===== src/rtl/load_store_unit_pkg.sv =====
// Shared encodings for the AtomRV data-side load/store unit: access sizes,
// FSM states and the default bus timeout.
package load_store_unit_pkg;

  localparam logic [1:0] LSU_SIZE_B = 2'b00;
  localparam logic [1:0] LSU_SIZE_H = 2'b01;
  localparam logic [1:0] LSU_SIZE_W = 2'b10;

  typedef enum logic [1:0] {
    ST_IDLE = 2'd0,
    ST_BUSY = 2'd1,
    ST_RESP = 2'd2
  } lsu_state_e;

  localparam int unsigned LSU_TIMEOUT_DEFAULT = 255;

endpackage


===== src/rtl/load_store_unit_align.sv =====
// lsu_align: combinational lane steering for byte/half/word accesses --
// byte selects, replicated store data, extended load data, misalign flag.
module lsu_align
  import load_store_unit_pkg::*;
(
  input  logic [1:0]  size_i,
  input  logic [1:0]  off_i,
  input  logic        unsigned_i,
  input  logic [31:0] wdata_i,
  input  logic [31:0] rdata_i,
  output logic [3:0]  sel_o,
  output logic [31:0] wdata_o,
  output logic [31:0] rdata_o,
  output logic        misalign_o
);

  logic [31:0] shifted;

  always_comb begin
    shifted    = rdata_i >> {off_i, 3'b000};
    sel_o      = 4'b0000;
    wdata_o    = wdata_i;
    rdata_o    = 32'h0;
    misalign_o = 1'b0;
    case (size_i)
      LSU_SIZE_B: begin
        sel_o   = 4'b0001 << off_i;
        wdata_o = {4{wdata_i[7:0]}};
        rdata_o = {{24{~unsigned_i & shifted[7]}}, shifted[7:0]};
      end
      LSU_SIZE_H: begin
        sel_o      = 4'b0011 << off_i;
        wdata_o    = {2{wdata_i[15:0]}};
        rdata_o    = {{16{~unsigned_i & shifted[15]}}, shifted[15:0]};
        misalign_o = off_i[0];
      end
      LSU_SIZE_W: begin
        sel_o      = 4'b1111;
        rdata_o    = shifted;
        misalign_o = (off_i != 2'b00);
      end
      default: begin
        sel_o = 4'b0000;
      end
    endcase
  end

endmodule


===== src/rtl/load_store_unit.sv =====
// load_store_unit: one-at-a-time load/store engine turning core requests into
// word-aligned bus cycles. Optional bus timeout enabled by LSU_TIMEOUT_EN.
module load_store_unit
  import load_store_unit_pkg::*;
#(
  parameter int unsigned TIMEOUT_CYCLES = LSU_TIMEOUT_DEFAULT
) (
  input  logic        clk_i,
  input  logic        rst_i,
  input  logic        req_valid_i,
  output logic        req_ready_o,
  input  logic        req_we_i,
  input  logic [1:0]  req_size_i,
  input  logic        req_unsigned_i,
  input  logic [31:0] req_addr_i,
  input  logic [31:0] req_wdata_i,
  output logic        resp_valid_o,
  output logic [31:0] resp_rdata_o,
  output logic        resp_err_o,
  output logic        mem_stb_o,
  output logic        mem_we_o,
  output logic [31:0] mem_addr_o,
  output logic [3:0]  mem_sel_o,
  output logic [31:0] mem_data_o,
  input  logic [31:0] mem_data_i,
  input  logic        mem_ack_i,
  output logic [1:0]  dbg_state_o
);

  // Handshake: a request transfers on the clock edge where req_valid_i and
  // req_ready_o are both high; resp_valid_o is a single-cycle pulse, no ready.

  if (TIMEOUT_CYCLES < 1 || TIMEOUT_CYCLES > 65535) begin : g_bad_timeout
    $error("load_store_unit: TIMEOUT_CYCLES out of range 1..65535");
  end

  lsu_state_e  state_q, state_d;
  logic [29:0] addr_q, addr_d;
  logic [1:0]  off_q, off_d;
  logic [1:0]  size_q, size_d;
  logic        uns_q, uns_d;
  logic        we_q, we_d;
  logic [31:0] wdata_q, wdata_d;
  logic [31:0] rdata_q, rdata_d;
  logic        err_q, err_d;

  logic        idle, busy;
  logic [1:0]  al_size, al_off;
  logic        al_uns;
  logic [31:0] al_wdata_in;
  logic [3:0]  al_sel;
  logic [31:0] al_wdata, al_rdata;
  logic        al_misalign;

  assign idle = (state_q == ST_IDLE);
  assign busy = (state_q == ST_BUSY);

  // In IDLE the aligner judges the incoming request; afterwards it works
  // from the latched request so bus outputs stay stable through BUSY.
  assign al_size     = idle ? req_size_i     : size_q;
  assign al_off      = idle ? req_addr_i[1:0] : off_q;
  assign al_uns      = idle ? req_unsigned_i : uns_q;
  assign al_wdata_in = idle ? req_wdata_i    : wdata_q;

  lsu_align u_align (
    .size_i     (al_size),
    .off_i      (al_off),
    .unsigned_i (al_uns),
    .wdata_i    (al_wdata_in),
    .rdata_i    (mem_data_i),
    .sel_o      (al_sel),
    .wdata_o    (al_wdata),
    .rdata_o    (al_rdata),
    .misalign_o (al_misalign)
  );

`ifdef LSU_TIMEOUT_EN
  localparam logic [15:0] TO_LIMIT = 16'(TIMEOUT_CYCLES);
  logic [15:0] cnt_q, cnt_d;
`endif

  always_comb begin
    state_d = state_q;
    addr_d  = addr_q;
    off_d   = off_q;
    size_d  = size_q;
    uns_d   = uns_q;
    we_d    = we_q;
    wdata_d = wdata_q;
    rdata_d = rdata_q;
    err_d   = err_q;
`ifdef LSU_TIMEOUT_EN
    cnt_d   = cnt_q;
`endif
    case (state_q)
      ST_IDLE: begin
        if (req_valid_i) begin
          addr_d  = req_addr_i[31:2];
          off_d   = req_addr_i[1:0];
          size_d  = req_size_i;
          uns_d   = req_unsigned_i;
          we_d    = req_we_i;
          wdata_d = req_wdata_i;
          rdata_d = 32'h0;
          if (req_size_i == 2'b11 || al_misalign) begin
            err_d   = 1'b1;
            state_d = ST_RESP;
          end else begin
            err_d   = 1'b0;
            state_d = ST_BUSY;
`ifdef LSU_TIMEOUT_EN
            cnt_d   = 16'h0;
`endif
          end
        end
      end
      ST_BUSY: begin
        if (mem_ack_i) begin
          rdata_d = we_q ? 32'h0 : al_rdata;
          state_d = ST_RESP;
        end
`ifdef LSU_TIMEOUT_EN
        else begin
          cnt_d = cnt_q + 16'd1;
          if (cnt_d == TO_LIMIT) begin
            err_d   = 1'b1;
            rdata_d = 32'h0;
            state_d = ST_RESP;
          end
        end
`endif
      end
      ST_RESP: state_d = ST_IDLE;
      default: state_d = ST_IDLE;
    endcase
  end

  always_ff @(posedge clk_i or negedge rst_i) begin
    if (!rst_i) begin
      state_q <= ST_IDLE;
      addr_q  <= 30'h0;
      off_q   <= 2'b00;
      size_q  <= 2'b00;
      uns_q   <= 1'b0;
      we_q    <= 1'b0;
      wdata_q <= 32'h0;
      rdata_q <= 32'h0;
      err_q   <= 1'b0;
`ifdef LSU_TIMEOUT_EN
      cnt_q   <= 16'h0;
`endif
    end else begin
      state_q <= state_d;
      addr_q  <= addr_d;
      off_q   <= off_d;
      size_q  <= size_d;
      uns_q   <= uns_d;
      we_q    <= we_d;
      wdata_q <= wdata_d;
      rdata_q <= rdata_d;
      err_q   <= err_d;
`ifdef LSU_TIMEOUT_EN
      cnt_q   <= cnt_d;
`endif
    end
  end

  assign req_ready_o  = idle;
  assign resp_valid_o = (state_q == ST_RESP);
  assign resp_rdata_o = resp_valid_o ? rdata_q : 32'h0;
  assign resp_err_o   = resp_valid_o & err_q;
  assign mem_stb_o    = busy;
  assign mem_we_o     = busy & we_q;
  assign mem_addr_o   = busy ? {addr_q, 2'b00} : 32'h0;
  assign mem_sel_o    = busy ? al_sel : 4'b0000;
  assign mem_data_o   = busy ? al_wdata : 32'h0;
  assign dbg_state_o  = state_q;

endmodule


===== config.mk =====
export PLATFORM = ihp-sg13g2
export DESIGN_NAME = load_store_unit
export DESIGN_NICKNAME = d
export VERILOG_FILES = /design/src/rtl/load_store_unit_pkg.sv /design/src/rtl/load_store_unit_align.sv /design/src/rtl/load_store_unit.sv
export SDC_FILE = /design/constraint.sdc
export NUM_CORES = 1
export LEC_CHECK = 0
export BUFFER_PORTS_ARGS = -buffer_cell sg13g2_buf_2
export CORE_UTILIZATION = 26
export CTS_BUF_LIST = sg13g2_buf_4 sg13g2_buf_8
export DETAILED_ROUTE_END_ITERATION = 8
export PLACE_DENSITY_LB_ADDON = 0.3
export SKIP_CTS_REPAIR_TIMING = 1
export SYNTH_ARGS = -nofsm -noshare
export SYNTH_HDL_FRONTEND = slang
export SYNTH_SLANG_ARGS = --single-unit
export TNS_END_PERCENT = 30

===== constraint.sdc =====
create_clock -name clk_i -period 3.4 [get_ports clk_i]
set_input_delay 0.68 -clock clk_i [delete_from_list [all_inputs] [get_ports clk_i]]
set_output_delay 0.68 -clock clk_i [all_outputs]
set_load 0.005 [all_outputs]

# Word-level counts from Yosys, hierarchy flattened
# Index checks and enable logic that the tools add are counted.
# W data, S select, Z words.
[classes]
n_eq_ne = 7
shift = 3
mux = 21
bitwise_logic = 5
n_reduce_logical = 8
[ops]
columns = ["cell", "count"]
rows = [
  ["$mux W32", 7],
  ["$pmux W32 S2", 2],
  ["$pmux W32 S3", 1],
  ["$shr A32 B5 Y32", 1],
  ["$pmux W4 S3", 1],
  ["$mux W2", 5],
  ["$eq A2 B2 Y1 const B", 3],
  ["$and A1 B1 Y1", 4],
  ["$eq A2 B1 Y1 const B", 2],
  ["$logic_not A2 Y1", 2],
  ["$mux W4", 1],
  ["$ne A2 B2 Y1 const B", 2],
  ["$pmux W2 S2", 1],
  ["$reduce_and A2 Y1", 2],
  ["$reduce_bool A2 Y1", 2],
  ["$shl A1 B2 Y4 const A", 1],
  ["$shl A2 B2 Y4 const A", 1],
  ["$reduce_and A3 Y1", 1],
  ["$mux W1", 2],
  ["$pmux W1 S2", 1],
  ["$logic_or A1 B1 Y1", 1],
  ["$not A1 Y1", 1],
]
[totals]
regBits = 103
inputBits = 104
output_inout_bits = 107
word_cells = 53

# Longest topological paths before layout
[logic_depth]
word_depth = 8
depth_mapped = 10
ltp_nobuf = 6

# Cells and area by module
# A second synthesis with hierarchy kept.
[hier_totals]
hier_cells = 648
area_unflattened_um2 = 11767.7
[by_module_without_submodules]
columns = ["mod", "instances", "cells_per_inst", "area_per_inst_um2", "seq_area_each_um2"]
rows = [
  ["load_store_unit", 1, 458, 9739.7, 5045.8],
  ["lsu_align", 1, 190, 2028.0, 0.0],
]

# Worst setup path before layout
# No wires, ideal clock.
[synth_timing]
kind = "in2out"
start = "input port req_size_i[1]"
end = "output port mem_data_o[29]"
t_arrival_ps = 1486
required_time_ps = 2720
setup_slack_ps = 1234
stages = 7
path_buffers = 3
path_cell_list = "buf_1 > nor4_1 > a21o_1 > buf_1 > buf_2 > a22oi_1 > a21oi_1"
[synth_via]
elab_chain_cells = 4
word_cells_on_any_way = 5
cone_classes = "eq/ne (1); mux (3); reduce/logical (1)"
[synth_rtl]
columns = ["element", "line", "source"]
rows = [
  ["start, declared", "load_store_unit.sv:13", "input logic [1:0] req_size_i,"],
  ["$mux W2 *", "load_store_unit.sv:60", "assign al_size = idle ? req_size_i : size_q;"],
  ["$eq A2 B1 Y1 / $logic_not A2 Y1 (equally long branches)", "load_store_unit_align.sv:25", "case (size_i)"],
  ["$pmux W32 S2 *", "load_store_unit_align.sv:25", ""],
  ["$mux W32 *", "load_store_unit.sv:176", "assign mem_data_o = busy ? al_wdata : 32'h0;"],
  ["end, declared", "load_store_unit.sv:24", "output logic [31:0] mem_data_o,"],
]
# Every way passes the cells marked *; elsewhere a longest branch is shown, timed or not.

# Worst setup path after layout
[layout_timing]
start = "register state_q[0], in the netlist dbg_state_o[0]"
end = "output port mem_data_o[19]"
[layout_via]
elab_chain_cells = 5
word_cells_on_any_way = 8
cone_classes = "eq/ne (2); mux (4); reduce/logical (2)"
[layout_rtl]
columns = ["element", "line", "source"]
rows = [
  ["start, declared", "load_store_unit.sv:37", "lsu_state_e state_q, state_d;"],
  ["start signal, assigned", "load_store_unit.sv:153", "state_q <= state_d;"],
  ["$logic_not A2 Y1", "load_store_unit.sv:55", "assign idle = (state_q == ST_IDLE);"],
  ["$mux W2", "load_store_unit.sv:60", ""],
  ["$eq A2 B1 Y1 / $logic_not A2 Y1 (equally long branches)", "load_store_unit_align.sv:25", ""],
  ["$pmux W32 S2", "load_store_unit_align.sv:25", ""],
  ["$mux W32 *", "load_store_unit.sv:176", ""],
]
# Marks and branches as above.

==> results.yml <==
detailed_routing:
  vias: 4713
  drcViolationCount: 0
  dr.pass1.iters: 4
  ant_nets: 0
  drtIter0Drc: 167
  wl_per_cell_um: 33.7
  drt_wl_total_um: 27100
  avgViaCountPerCell: 5.87
pwr:
  ir_drop_mv: 6.47
  leakagePower_nw: 1700
  pwr_density_cell_nw_per_um2: 391
  p_total_mw: 4.93
placed_design:
  gp_congestion: 0.583
  dp_hpwl_um: 22300
  port_buffers: 208
setup_path:
  arrival_ps: 1870
  r2r_slack_ps: 1190
  rr_startpoint: "dbg_state_o[0]"
  cp_data_required_time_ps: 2720
  r2r_end: "rdata_q[30]"
  cp-start-kind: "flop"
  worst-path-max-fanout: 8
  worst-r2r-cell-count: 8
  crit_start: "dbg_state_o[0]"
  critical_path_class: "reg2out"
  end_kind: "output pin"
finish:
  drive_above_1_share: 0.298
  post-route-util: 0.324
  syn2layout_area_growth_pct: 23.1
  fin_nets: 900
  antenna_cells: 0
yosys:
  synth_seq_cells: 103
  synth_xor_area_frac: 0.00142
  synth.avg_cell_area_sq_um: 18.6
  synthCells: 551
  netlist_area_sq_um: 10200
  synth_compound_area_frac: 0.0877
  synth_area_leaders: "dfrbpq_1 49%, mux2_1 18%, and2_1 6.5%"
  synthMuxAreaShare: 0.209
  synth-simple-area-share: 0.157
  synthDistinctLibCells: 30
  yosysWarnings: 1
  synth_comb_area_leader: "multiplexers"
  ys_seq_area_frac: 0.493
  synth_top_area_share: 0.493
  yosysTopAreaCell: "dfrbpq_1"
timing:
  finalSetupViolCount: 0
  fin_crit_sh: 0.750
  drv_fanout: 1
  hold_viol: 0
  whs_ps: 308
  fin_crit_ps: 2550
  finClkSkew_ps: 6.90
  grt_setup_unrepaired: "no"
  tightest_slew_ps: 369
  slew_headroom: 0.853
  finalSetupTns_ps: 0
  slew_violations: 0
  fmax_ghz: 0.392
clock_tree:
  htree_levels: 4
  cts_tree: "built"
  ctsLongestPathBuffers: 2
  clk_latency_ps: 240
  cts_root_buf: "buf_8"
  cts.sinks: 103
  cts_buffers: 17
  path_clk_slew_ps: 30
die:
  die_x_um: 233
  tapcell.inserted: 0
  fp.dieH_um: 233
  coreArea_sq_um: 38900
  rows: 52
  initial_core_util: 0.263
  dieArea_sq_um: 54500
  io-pin-count: 211
hold_path:
  whs_path_depth: 2
  hold_start: "err_q"
  hp-class: "reg2reg"
  hold_end: "err_q"
global_route:
  track_usage: 0.0657
  grt_pass1_wl_um: 39600
  grt_antenna_before_repair: 0
  grt_max_degree: 17
  grt_pass1_vias: 5296
  grt_overflow: 0
run:
  maxCapViolCount: 0
status:
  violations: "fanout limit"
  status: "finished, violations left"
-- sequential cells by signal, indices dropped and copies added, names as in the netlist --
register     flops
wdata_q         32
off_q            2
size_q           2
addr_q          30
we_q             1
uns_q            1
dbg_state_o      2
err_q            1
rdata_q         32
-- final cells by class --
type | instances | area (sq um)
clock inverter | 9 | 49.0
fill | 2599 | 26300
clock buffer | 17 | 401
sequential | 103 | 5050
timing repair buffer | 272 | 2350
inverter | 15 | 83.5
multi-input combinational | 385 | 4660
tie | 2 | 14.5
-- power by group --
group,total [mW],switching [mW],internal [mW]
clock network,0.686,0.312,0.373
logic,1.68,0.786,0.893
registers,2.56,0.237,2.33
total,4.93,1.34,3.59
-- worst max-delay path by stage --
stage | to | slack, ps | depth (start not counted)
2_1_floorplan | mem_data_o[29] | 1230 | 7
3_3_place_gp | mem_data_o[10] | 1020 | 8
3_5_place_dp | mem_data_o[14] | 1000 | 8
4_1_cts | mem_data_o[18] | 850 | 9
5_1_grt | mem_data_o[18] | 660 | 9
6_report | mem_data_o[19] | 850 | 9
-- placed cells by master (no fill, tap or decap), types with 2 or more instances in the layout --
cell,netlist,routed
a21o_1,3,3
a21oi_1,35,35
a221oi_1,2,2
a22oi_1,41,41
and2_1,73,73
buf_1,34,64
buf_2,8,208
buf_8,2,17
dfrbpq_1,103,103
inv_1,14,23
mux2_1,101,101
mux4_1,8,8
nand2_1,64,64
nand2_2,10,10
nand2b_1,9,9
nand3_1,12,12
nor2_1,6,6
nor2b_1,6,6
nor3_2,2,2
nor4_1,2,2
o21ai_1,6,6
tielo,1,2
-- critical path: stages, from the launching register on --
cell and delay [ps]:
dfrbpq_1 290, or2_1 210, buf_1 190, inv_2 140, and2_1 110, a21oi_1 180
buf_1 230, nand2_1 90, a21oi_1 90, buf_2 110
-- routing by layer --
metal	GRT usage	wire length, um
Metal5	0	0
Metal4	0.000480	202
Metal3	0.117	13500
Metal2	0.148	13300
-- kinds of logic after synthesis --
family / after synthesis
xor+xnor: 1
mux: 109
buf+inv: 62
other cells: 1
compound gates: 88
simple gates: 187
flops: 103
-- stage by stage --
step                instances  instance area (sq um)  worst slack [ps]
floorplan                 552                  10200              1230
global placement          777                  12200              1020
detailed placement        777                  12200              1000
CTS                       803                  12600               849
global route              803                  12600               658
finish                    803                  12600               849
-- Yosys cell counts (all sizes together) --
master,count
and2,73
nor3,2
nand2b,9
nor2b,6
a221oi,2
nand2,74
or2,1
o21ai,6
nand4,1
nor2,6
buf,47
a22oi,41
mux4,8
a21oi,36
nand3,12
inv,15
xor2,1
mux2,101
a21o,3
tielo,1
dfrbpq,103
nand3b,1
nor4,2
No activity file was read; power rests on OpenSTA's default activity.
